===== config.mk =====
export PLATFORM = asap7
export DESIGN_NAME = fifo_uart_tx
export DESIGN_NICKNAME = d
export VERILOG_FILES = /design/src/rtl/uart_pkg.sv /design/src/rtl/baud_tick_gen.sv /design/src/rtl/fifo_uart_tx.sv
export SDC_FILE = /design/constraint.sdc
export NUM_CORES = 1
export LEC_CHECK = 0
export ABC_AREA = 1
export BUFFER_PORTS_ARGS = -buffer_cell BUFx2_ASAP7_75t_R
export CORE_MARGIN = 0.5
export CORE_UTILIZATION = 55
export CORNER = WC
export CTS_BUF_LIST = BUFx4_ASAP7_75t_R BUFx8_ASAP7_75t_R
export DETAILED_ROUTE_END_ITERATION = 8
export PLACE_DENSITY_LB_ADDON = 0.1
export SETUP_SLACK_MARGIN = 20.0
export SLEW_MARGIN = 20
export SYNTH_ARGS = -nofsm -noshare
export SYNTH_HDL_FRONTEND = slang
export SYNTH_SLANG_ARGS = --single-unit

===== constraint.sdc =====
# times in ps, capacitances in fF
create_clock -name clk -period 560 [get_ports clk]
set_clock_uncertainty 20 [all_clocks]
set_input_delay 112 -clock clk [delete_from_list [all_inputs] [get_ports clk]]
set_output_delay 112 -clock clk [all_outputs]
set_load 0.5 [all_outputs]

===== src/rtl/uart_pkg.sv =====
// Shared UART definitions: frame-level FSM encoding and default baud settings.
// Both the transmitter and the future receiver import this package.
package uart_pkg;

  typedef enum logic [2:0] {
    ST_IDLE  = 3'd0,
    ST_POP   = 3'd1,
    ST_LOAD  = 3'd2,
    ST_START = 3'd3,
    ST_DATA  = 3'd4,
    ST_STOP  = 3'd5
  } uart_state_t;

  localparam int DEFAULT_CLK_HZ       = 100_000_000;
  localparam int DEFAULT_BAUD         = 115_200;
  localparam int DEFAULT_CLKS_PER_BIT = DEFAULT_CLK_HZ / DEFAULT_BAUD;
  localparam int DEFAULT_WIDTH        = 8;
  localparam int DEFAULT_STOP_BITS    = 1;

  // Integer division truncates, matching how the board's 868 was derived.
  function automatic int calc_clks_per_bit(input int clk_hz, input int baud);
    return clk_hz / baud;
  endfunction

endpackage


===== src/rtl/baud_tick_gen.sv =====
// Bit-period timer: emits a one-cycle tick every CLKS_PER_BIT clocks.
// Holding clear keeps the count at zero so the next period starts aligned.
module baud_tick_gen #(
  parameter int CLKS_PER_BIT = 868
) (
  input  logic clk,
  input  logic rst,
  input  logic clear,
  output logic tick
);

  localparam int CW = (CLKS_PER_BIT > 1) ? $clog2(CLKS_PER_BIT) : 1;
  localparam logic [CW-1:0] TERM = CW'(CLKS_PER_BIT - 1);

  logic [CW-1:0] count;

  always_ff @(posedge clk) begin
    if (rst || clear) begin
      count <= '0;
    end else if (count == TERM) begin
      count <= '0;
    end else begin
      count <= count + 1'b1;
    end
  end

  assign tick = (count == TERM);

endmodule


===== src/rtl/fifo_uart_tx.sv =====
// FIFO-fed UART transmitter: pops one word, then shifts it out as
// start bit, WIDTH data bits LSB first, and STOP_BITS stop bits.
module fifo_uart_tx
  import uart_pkg::*;
#(
  parameter int WIDTH        = 8,
  parameter int CLKS_PER_BIT = 868,
  parameter int STOP_BITS    = 1,
  parameter int COUNT_WIDTH  = 16
) (
  input  logic                   clk,
  input  logic                   rst,
  input  logic                   enable,
  input  logic                   fifo_empty,
  input  logic [WIDTH-1:0]       fifo_data,
  output logic                   fifo_rd_cs,
  output logic                   fifo_rd_en,
  output logic                   tx,
  output logic                   busy,
  output logic [COUNT_WIDTH-1:0] frames_sent
);

  localparam int IDX_W = $clog2(WIDTH + 1);
  localparam logic [IDX_W-1:0] LAST_BIT = IDX_W'(WIDTH - 1);
  localparam logic STOP_LAST = (STOP_BITS > 1) ? 1'b1 : 1'b0;

  uart_state_t state, state_next;

  logic [WIDTH-1:0] shift_reg;
  logic [IDX_W-1:0] bit_idx;
  logic             stop_idx;
  logic             baud_clear;
  logic             baud_tick;
  logic             last_stop;

  // The bit timer only runs inside a frame so START always gets a full period.
  assign baud_clear = (state == ST_IDLE) || (state == ST_POP) || (state == ST_LOAD);
  assign last_stop  = (state == ST_STOP) && baud_tick && (stop_idx == STOP_LAST);

  baud_tick_gen #(
    .CLKS_PER_BIT(CLKS_PER_BIT)
  ) u_baud (
    .clk  (clk),
    .rst  (rst),
    .clear(baud_clear),
    .tick (baud_tick)
  );

  always_ff @(posedge clk) begin
    if (rst) begin
      state <= ST_IDLE;
    end else begin
      state <= state_next;
    end
  end

  // fifo_empty lags the FIFO by a cycle, so it is only trusted in IDLE.
  always_comb begin
    state_next = state;
    case (state)
      ST_IDLE:  if (enable && !fifo_empty) state_next = ST_POP;
      ST_POP:   state_next = ST_LOAD;
      ST_LOAD:  state_next = ST_START;
      ST_START: if (baud_tick) state_next = ST_DATA;
      ST_DATA:  if (baud_tick && (bit_idx == LAST_BIT)) state_next = ST_STOP;
      ST_STOP:  if (last_stop) state_next = ST_IDLE;
      default:  state_next = ST_IDLE;
    endcase
  end

  always_ff @(posedge clk) begin
    if (rst) begin
      shift_reg   <= '0;
      bit_idx     <= '0;
      stop_idx    <= 1'b0;
      frames_sent <= '0;
    end else begin
      case (state)
        ST_LOAD: begin
          shift_reg <= fifo_data;
          bit_idx   <= '0;
          stop_idx  <= 1'b0;
        end
        ST_DATA: begin
          if (baud_tick) begin
            shift_reg <= shift_reg >> 1;
            bit_idx   <= bit_idx + 1'b1;
          end
        end
        ST_STOP: begin
          if (baud_tick) begin
            stop_idx <= ~stop_idx;
          end
          if (last_stop) begin
            frames_sent <= frames_sent + 1'b1;
          end
        end
        default: begin
        end
      endcase
    end
  end

  // Line level is a pure decode of state and the shift register LSB.
  always_comb begin
    tx = 1'b1;
    case (state)
      ST_START: tx = 1'b0;
      ST_DATA:  tx = shift_reg[0];
      default:  tx = 1'b1;
    endcase
  end

  assign fifo_rd_en = (state == ST_POP);
  assign fifo_rd_cs = fifo_rd_en;
  assign busy       = (state != ST_IDLE);

endmodule


==> summary.md, run 1 <==
| Metric | Value |
|---|---|
| # IOs | `32` |
| Clk pwr share | `23.4%` |
| Max-cap viol count | `0` |
| Psw | `approximately 0.000056 W` |
| # DRC | `0` |
| Achievable Freq | `2.099 GHz` |
| Crit Path Class | `flop to output port` |
| Postcts setup bufs | `0` |
| Worst-path cell chain | `INVx1 -> AND3x1 -> AOI21x1 -> BUFx2` |
| Layout Utilization | `63.43%` |
| Worst VDD drop | `around 1.4 mV` |
| Power per cell area | `around 4500 nW/µm²` |
| Pre-Repair DR Iteration Count | `2` |
| Initial drt markers | `37` |
| Vias per cell | `6.088` |
| WP data required | `between 400 and 500 ps` |
| WL/cell | `between 1 and 1.5 µm` |
| Worst skew pair latency | `roughly 80 ps` |
| Critical path arrival | `344 ps` |
| P_int | `0.0001236 W` |
| CTS tree | `built` |
| Site Rows | `29` |
| Unique masters post-synth | `35` |
| Area Overhead vs Synth | `10.88%` |
| Die area | `between 80 and 90 µm²` |
| Drt total wl | `around 490 µm` |
| GRT Total Usage | `8.170%` |
| Wl on M2 | `~220 µm` |
| Number of flip-flops in the largest register | `16` |
| RSZ-0062 raised after global routing | `no` |
| Final setup vio count | `0` |
| Vias | `~2300` |
| Synth Register Bits | `42` |
| Total Nets Final | `about 330` |
| H-tree levels | `2` |
| Max-slew violation count | `0` |
| Antenna fix cells | `0` |
| PortBufs | `31` |
| CP Capture Type | `output port` |
| Post-Syn Nets | `approximately 300` |
| Post-layout minimum cycle time | `476.4 ps` |
| Initial Util | `~57%` |
| CP Buf/Inv Count | `2` |
| CP top delay family | `flip-flops` |
| Combinational share of power | `between 20% and 30%` |
| Largest net degree at the start of global routing | `22` |
| Top-area cell type share of the netlist area | `33.98%` |
| Ranking of synthesized cells by area | `DFFHQNx1 34%, NAND2x1 9.0%, AOI21x1 7.8%` |
| Fraction of layout cells with a size suffix above 1 | `between 30% and 40%` |
| Sequential area share after synthesis | `around 34%` |
| Inserted Clock Buffers | `5` |
| Seq pwr share | `between 40% and 50%` |
| HP Class | `input pin to flop` |
| Pleak | `approximately 480 nW` |
| Worst-Margin Slew | `between 150 and 200 ps` |
| Final ANT Viol Nets | `0` |
| First-pass GRT wire length | `853 µm` |
| Status | `completed` |
| Yosys warns | `1` |
| Slowest stage cell, crit path | `DFFHQNx1` |
| DIE WIDTH | `just over 9 µm` |
| CTS sink cnt | `42` |
| Grt total ovfl | `0` |
| Die H | `between 9 and 10 µm` |
| Post-Route Setup TNS | `0 ps` |
| Period utilisation layout | `approximately 85%` |
| CORE AREA | `approximately 63 µm²` |
| Final Hold Violating Endpoints | `0` |
| Max-slew headroom | `47.58%` |
| Yosys top cell by area | `DFFHQNx1` |
| GPL Wtd Cong | `0.5299` |
| Worst path max stage delay | `approximately 100 ps` |
| Vias in the first global route | `between 2000 and 2500` |
| Async set-reset flop share out of synthesis | `0%` |
| Switching Fraction | `31.12%` |
| WL M3 | `~230 µm` |
| Hold Buf Count CTS | `0` |
| Startpoint Class | `flop` |
| Avg Inst Size Synth | `0.1260 µm²` |
| Worst-path clk slew | `approximately 36 ps` |
| Ys flop type | `DFFHQNx1` |
| Syn Inst Count | `about 290` |
| Clock buffer depth | `2` |
| # resized after CTS | `0` |
| Mapped Area | `roughly 36 µm²` |
| CTS root buffer | `BUFx4` |
| DP Wirelength | `about 380 µm` |
| WL M4 | `about 27 µm` |
| Crit path max fanout | `4` |
-- final timing paths --
kind | start | to | slack [ps] | cells past startpoint
hold / removal | fifo_data[7] | shift_reg[7] | 39 | 3
setup / recovery | state[1] | tx | 84 | 4
hold reg to reg | frames_sent[13] | frames_sent[13] | 60 | 1
setup reg to reg | state[1] | bit_idx[0] | 102 | 6
-- power by group through the flow --
| stage | clock, W | combinational (W) | sequential, W |
|---|---|---|---|
| final | 0.0000421 | 0.0000505 | 0.0000875 |
| after CTS | 0.0000427 | 0.0000509 | 0.0000875 |
| after floorplan | 0 | 0.0000492 | 0.0000900 |
| after detailed placement | 0 | 0.0000509 | 0.0000905 |
| after global placement | 0 | 0.0000506 | 0.0000904 |
| after global routing | 0.0000449 | 0.0000533 | 0.0000878 |
-- cells in the mapped netlist (2+ instances only) --
cell and count:
NOR2x2 12, AND3x1 21, AND2x2 10, BUFx2 6
NAND2x1 37, AND3x2 2, NAND2x2 9, INVx3 2
OA21x2 10, AOI21x1 24, BUFx3 2, NOR2x1 19
DFFHQNx1 42, OAI21x1 14, NOR3x1 2, AOI211x1 2
OR3x1 2, AO21x1 12, NAND3x1 4, INVx1 29
INVx2 10, AND2x4 2
-- placed cells by master (no fill, tap or decap), types with 9 or more instances in the layout --
cell type and n:
INVx2 11, NAND2x2 9, INVx1 29, OA21x2 10
OAI21x1 14, AO21x1 12, NOR2x1 19, NOR2x2 12
AND3x1 21, AOI21x1 24, AND2x2 10, DFFHQNx1 42
BUFx2 33, NAND2x1 37
-- per-layer routing --
layer  vias to the layer above  GRT usage (%)  share of wire [%]
M1                         973              -                  -
M2                        1219          19.77                 44
M3                          72          15.14                 47
M4                          19          2.541                5.5
M5                           0          2.377                2.4
M6                           0              0                  0
M7                           -              0                  0
-- worst min-delay path, stage by stage --
cell and delay, ps:
BUFx2 24, AOI22x1 14, NOR2x1 13
-- metrics by stage --
stage	hold WS, ps	cells	power, W	area [µm²]	setup slack [ps]
global placement	58.78	367	0.0001410	39.12	105.4
global route	36.63	375	0.0001860	39.96	72.08
CTS	37.11	375	0.0001811	39.96	83.01
detailed placement	59.46	367	0.0001414	39.12	99.60
finish	38.57	375	0.0001801	39.96	83.62
floorplan	55.65	286	0.0001392	36.04	143.0
-- area by class of cell --
class	count	area, µm²
fillers	371	23.04
multi-input cells	192	20.69
flip-flops and latches	42	12.25
repair buffers	33	2.406
inverters	42	2.085
well taps	58	1.691
clock buffers	7	0.7873
clock inverters	1	0.05832
-- cell families (layout without fill, tap and decap cells) --
| group | Yosys count | in the layout | share of synthesized area [%] |
|---|---|---|---|
| AOI/OAI and AO/OA | 66 | 66 | 20.59 |
| xor gates and xnor gates | 1 | 1 | 0.4450 |
| buffers and inverters | 52 | 83 | 8.617 |
| DFF | 42 | 42 | 33.98 |
| and+or+nand+nor | 125 | 125 | 36.37 |
Note: power is estimated with default switching activity, not from simulation.
==> inputs of run 2 (changes only) <==
--- a/config.mk
+++ b/config.mk
@@ -10,7 +10,6 @@
 export CORE_MARGIN = 0.5
 export CORE_UTILIZATION = 55
 export CORNER = WC
-export CTS_BUF_LIST = BUFx4_ASAP7_75t_R BUFx8_ASAP7_75t_R
 export DETAILED_ROUTE_END_ITERATION = 8
 export PLACE_DENSITY_LB_ADDON = 0.1
 export SETUP_SLACK_MARGIN = 20.0
==> run 2 against run 1 <==
Effect of this change:
- clock power decreased by 7.4%
- combinational power about the same
- global-route usage increased by 0.073 points
- sequential cell count stayed put
- hold slack got worse by 6.7 ps
- sequential share of layout area increased by 0.067 points
- critical path depth did not move
- core utilization shrank 0.14 points
- power decreased by 1.8%
- routed wire length rose by 0.40%
- critical endpoint unchanged
==> summary.md, run 2 (synthesized netlist as in run 1, its figures left out) <==
| Metric | Value |
|---|---|
| Max-slew headroom | `between 40% and 50%` |
| H-tree levels | `2` |
| Fraction of layout cells with a size suffix above 1 | `between 30% and 40%` |
| Startpoint Class | `flop` |
| Worst-Margin Slew | `about 170 ps` |
| WL M3 | `232 µm` |
| DP Wirelength | `~380 µm` |
| Wl on M2 | `223 µm` |
| First-pass GRT wire length | `858 µm` |
| Period utilisation layout | `a little under nine tenths` |
| Die area | `roughly 83 µm²` |
| Vias per cell | `6.104` |
| Inserted Clock Buffers | `5` |
| R2R setup slack | `94 ps` |
| Pleak | `476.1 nW` |
| Post-Route Setup TNS | `0 ps` |
| Combinational share of power | `between 20 and 30%` |
| Max-slew violation count | `0` |
| Crit Path Class | `flop to output port` |
| Most frequent cells in the layout | `42 x DFFHQNx1, 39 x BUFx2, 37 x NAND2x1, 29 x INVx1, 24 x AOI21x1` |
| Power per cell area | `roughly 4400 nW/µm²` |
| Pre-Repair DR Iteration Count | `2` |
| WP data required | `about 430 ps` |
| Achievable Freq | `2.070 GHz` |
| Post-layout minimum cycle time | `between 400 and 500 ps` |
| Vias in the first global route | `2064` |
| Filler cells | `373` |
| GRT Total Usage | `under 10%` |
| PortBufs | `31` |
| # resized after CTS | `0` |
| Postcts setup bufs | `0` |
| WL M4 | `approximately 27 µm` |
| Total Nets Final | `around 330` |
| Final setup vio count | `0` |
| Site Rows | `29` |
| Worst VDD drop | `1.220 mV` |
| Final ANT Viol Nets | `0` |
| DIE WIDTH | `around 9.1 µm` |
| HP Class | `input pin to flop` |
| Status | `completed` |
| CTS tree | `built` |
| Footprint of the multi-input gates | `20.69 µm²` |
| Drt total wl | `approximately 500 µm` |
| # IOs | `32` |
| Psw | `~0.000056 W` |
| Crit path max fanout | `4` |
| Initial Util | `57.21%` |
| Hold Slack | `31.86 ps` |
| CTS root buffer | `BUFx2` |
| CORE AREA | `~63 µm²` |
| CTS sink cnt | `42` |
| Critical path arrival | `351 ps` |
| Initial drt markers | `32` |
| WL/cell | `around 1.3 µm` |
| Vias | `roughly 2300` |
| Top layer in use | `M5` |
| P_int | `around 0.00012 W` |
| Antenna fix cells | `0` |
| Register Area | `12.25 µm²` |
| Clock buffer depth | `2` |
| RSZ-0062 raised after global routing | `no` |
| Most common cell after layout, fill and taps aside | `DFFHQNx1` |
| Area Overhead vs Synth | `10.64%` |
| Seq pwr share | `49.4%` |
| Grt total ovfl | `0` |
| Worst skew pair latency | `a little over 80 ps` |
| CP Capture Type | `output port` |
| Clk pwr share | `between 20% and 30%` |
| Switching Fraction | `between 30% and 40%` |
| Hold Buf Count CTS | `0` |
| Worst-path clk slew | `59 ps` |
| Max-cap viol count | `0` |
| Die H | `9.095 µm` |
| Largest net degree at the start of global routing | `22` |
| GPL Wtd Cong | `roughly 0.53` |
| # DRC | `0` |
| Final Hold Violating Endpoints | `0` |
| Number of flip-flops in the largest register | `16` |
[run 2: cell types whose count changed in the layout (fill, tap and decap cells not counted), sizes merged]
| cell | previous run | this run |
|---|---|---|
| BUF | 40 | 41 |
| INV | 43 | 42 |
[run 2: per-layer routing]
metal | global-route usage [%] | up-vias
M5 | 2.701 | 0
M7 | 0 | -
M2 | 19.91 | 1222
M4 | 2.541 | 23
M3 | 15.10 | 71
M6 | 0 | 0
M1 | - | 973
[run 2: critical path, cell delays in order (launching register included)]
cell      delay [ps]
DFFHQNx1         111
INVx1             40
AND3x1            66
AOI21x1           22
BUFx2             32
[run 2: power groups by stage]
stage | clock network [W] | logic (W) | registers (W)
floorplan | 0 | 0.0000492 | 0.0000900
global placement | 0 | 0.0000506 | 0.0000904
detailed placement | 0 | 0.0000509 | 0.0000905
CTS | 0.0000398 | 0.0000509 | 0.0000873
global route | 0.0000419 | 0.0000533 | 0.0000878
finish | 0.0000390 | 0.0000505 | 0.0000873
[run 2: layout make-up]
class / instances / share of cell area [%]
Timing Repair Buffer: 33 / 6.033
Sequential cell: 42 / 30.71
Tap cell: 58 / 4.241
Inverter: 42 / 5.229
Clock buffer: 8 / 1.901
Multi-Input combinational cell: 192 / 51.88
[run 2: metrics by stage]
stage,setup WS (ps),cells,utilization [%],instance area [µm²],power [W]
global route,59.99,375,63.30,39.88,0.0001830
detailed placement,99.60,367,62.09,39.12,0.0001414
floorplan,143.0,286,-,36.04,0.0001392
global placement,105.4,367,62.09,39.12,0.0001410
finish,76.84,375,63.30,39.88,0.0001768
CTS,75.06,375,63.30,39.88,0.0001780
[run 2: path summary, 6_finish.rpt]
kind	startpoint	to	cells after the start
max	state[1]	tx	4
min	fifo_data[7]	shift_reg[7]	3
max reg2reg	state[1]	bit_idx[0]	6
min reg2reg	frames_sent[13]	frames_sent[13]	1
==> inputs of run 3 (changes only) <==
--- a/config.mk
+++ b/config.mk
@@ -11,7 +11,7 @@
 export CORE_UTILIZATION = 55
 export CORNER = WC
 export DETAILED_ROUTE_END_ITERATION = 8
-export PLACE_DENSITY_LB_ADDON = 0.1
+export PLACE_DENSITY_LB_ADDON = 0.15
 export SETUP_SLACK_MARGIN = 20.0
 export SLEW_MARGIN = 20
 export SYNTH_ARGS = -nofsm -noshare
==> run 3 against run 2 <==
Effect of this change:
- sequential cell count is the same
- hold slack got worse by 4.9 ps
- count of clock-buffer cells in the layout down 1
- routed wire length grew 6.9%
- register-to-register slack worse by 9 ps
- fmax decreased by 0.20%
- power grew 7.8%
- clock power is 35% higher
- largest cell class unchanged
==> summary.md, run 3 (synthesized netlist as in run 1, its figures left out) <==
| Metric | Value |
|---|---|
| Status | `completed` |
| First-pass GRT wire length | `roughly 900 µm` |
| Initial Util | `a little under three fifths` |
| Fraction of layout cells with a size suffix above 1 | `33.44%` |
| Final Hold Violating Endpoints | `0` |
| Worst Reg-to-Reg Cells | `8` |
| Final ANT Viol Nets | `0` |
| Post-layout minimum cycle time | `between 400 and 500 ps` |
| CTS tree | `built` |
| Final setup vio count | `0` |
| Drt total wl | `approximately 530 µm` |
| PortBufs | `31` |
| Die H | `~9 µm` |
| Pleak | `around 480 nW` |
| Worst Setup EP | `tx` |
| Filler cells | `between 300 and 400` |
| Startpoint Class | `flop` |
| Period utilisation layout | `slightly below 90%` |
| Die area | `around 83 µm²` |
| Vias in the first global route | `around 2200` |
| Final total power | `~0.00019 W` |
| Achievable Freq | `between 2 and 2.5 GHz` |
| WL/cell | `approximately 1.4 µm` |
| RSZ-0062 raised after global routing | `no` |
| Crit path from | `state[1]` |
| WP data required | `428 ps` |
| CORE AREA | `roughly 63 µm²` |
| DP Wirelength | `between 300 and 400 µm` |
| Vias | `approximately 2300` |
| # DRC | `0` |
| WL M3 | `between 200 and 300 µm` |
| Antenna fix cells | `0` |
| Total Nets Final | `between 300 and 400` |
| Footprint of the multi-input gates | `20.69 µm²` |
| Register Area | `roughly 12 µm²` |
| Max-slew violation count | `0` |
| Inserted Clock Buffers | `5` |
| Max-slew headroom | `between 40% and 50%` |
| Number of flip-flops in the largest register | `16` |
| Power per cell area | `around 4700 nW/µm²` |
| Postcts setup bufs | `0` |
| Wl on M2 | `between 200 and 250 µm` |
| Clock buffer depth | `2` |
| Largest net degree at the start of global routing | `22` |
| Worst-path clk slew | `66 ps` |
| Most common cell after layout, fill and taps aside | `DFFHQNx1` |
| # IOs | `32` |
| Post-Place Worst Slack | `99.21 ps` |
| Crit Path Class | `flop to output port` |
| Area Overhead vs Synth | `11.61%` |
| H-tree levels | `2` |
| Worst-Margin Slew | `169.4 ps` |
| Worst skew pair latency | `approximately 84 ps` |
| Hold Buf Count CTS | `0` |
| Vias per cell | `6.056` |
| Reg2reg start | `u_baud.count[5]` |
| Most frequent cells in the layout | `42 x DFFHQNx1, 38 x BUFx2, 37 x NAND2x1, 29 x INVx1, 24 x AOI21x1` |
| R2R setup slack | `about 85 ps` |
| RR Endpoint | `u_baud.count[8]` |
| Worst VDD drop | `between 1 and 1.5 mV` |
| Crit path max fanout | `4` |
| # resized after CTS | `0` |
| Initial drt markers | `8` |
| Critical path arrival | `352 ps` |
| HP Class | `input pin to flop` |
| DIE WIDTH | `approximately 9 µm` |
| Grt total ovfl | `0` |
| Site Rows | `29` |
| Pre-Repair DR Iteration Count | `2` |
| GRT Total Usage | `slightly below 9%` |
| CTS sink cnt | `42` |
| CP Capture Type | `output port` |
| Post-Route Setup TNS | `0 ps` |
| WL M4 | `about 31 µm` |
| Max-cap viol count | `0` |
| CTS root buffer | `BUFx2` |
| GPL Wtd Cong | `roughly 0.54` |
| Final setup margin | `roughly 76 ps` |
run 3: changes by cell type in the layout (fill, tap and decap cells not counted), sizes merged:
cell  delta
INV      +1
BUF      -1
run 3: worst min path at each step:
| stage | start | end | slack (ps) | depth (start not counted) |
|---|---|---|---|---|
| 2_1_floorplan | frames_sent[13] | frames_sent[13] | 56 | 1 |
| 3_3_place_gp | frames_sent[13] | frames_sent[13] | 59 | 1 |
| 3_5_place_dp | frames_sent[13] | frames_sent[13] | 59 | 1 |
| 4_1_cts | fifo_data[7] | shift_reg[7] | 22 | 3 |
| 5_1_grt | fifo_data[7] | shift_reg[7] | 20 | 3 |
| 6_report | fifo_data[7] | shift_reg[7] | 27 | 3 |
run 3: metrics by stage:
stage	cell area [µm²]	hold slack, ps	instances	utilization, %
final	40.23	26.99	375	63.85
after global routing	40.23	19.92	375	63.85
after CTS	40.23	22.17	375	63.85
after detailed placement	39.12	59.03	367	62.09
after global placement	39.12	58.51	367	62.09
after floorplan	36.04	55.65	286	-
run 3: power breakdown:
part	internal [W]	leakage [nW]	switching, W
Combinational	0.0000209	357	0.0000293
Clock	0.0000281	20.6	0.0000246
Sequential	0.0000824	107	0.00000487
run 3: routing by layer:
layer,up-vias,share of wire [%],track usage [%]
M1,973,-,-
M2,1198,42,19.69
M3,79,49,17.60
M4,21,5.8,2.230
M5,0,2.8,3.187
M6,0,0,0
M7,-,0,0
run 3: final cells by class:
type	instances	area share, %
repair buffers	33	5.980
multi-input cells	192	51.43
flip-flops and latches	42	30.45
clock buffers	7	2.501
well taps	58	4.204
clock inverters	1	0.2537
inverters	42	5.183
run 3: worst max-delay path, stage by stage (launching register included):
cell and delay [ps]:
DFFHQNx1 110, INVx1 38, AND3x1 67, AOI21x1 23, BUFx2 32
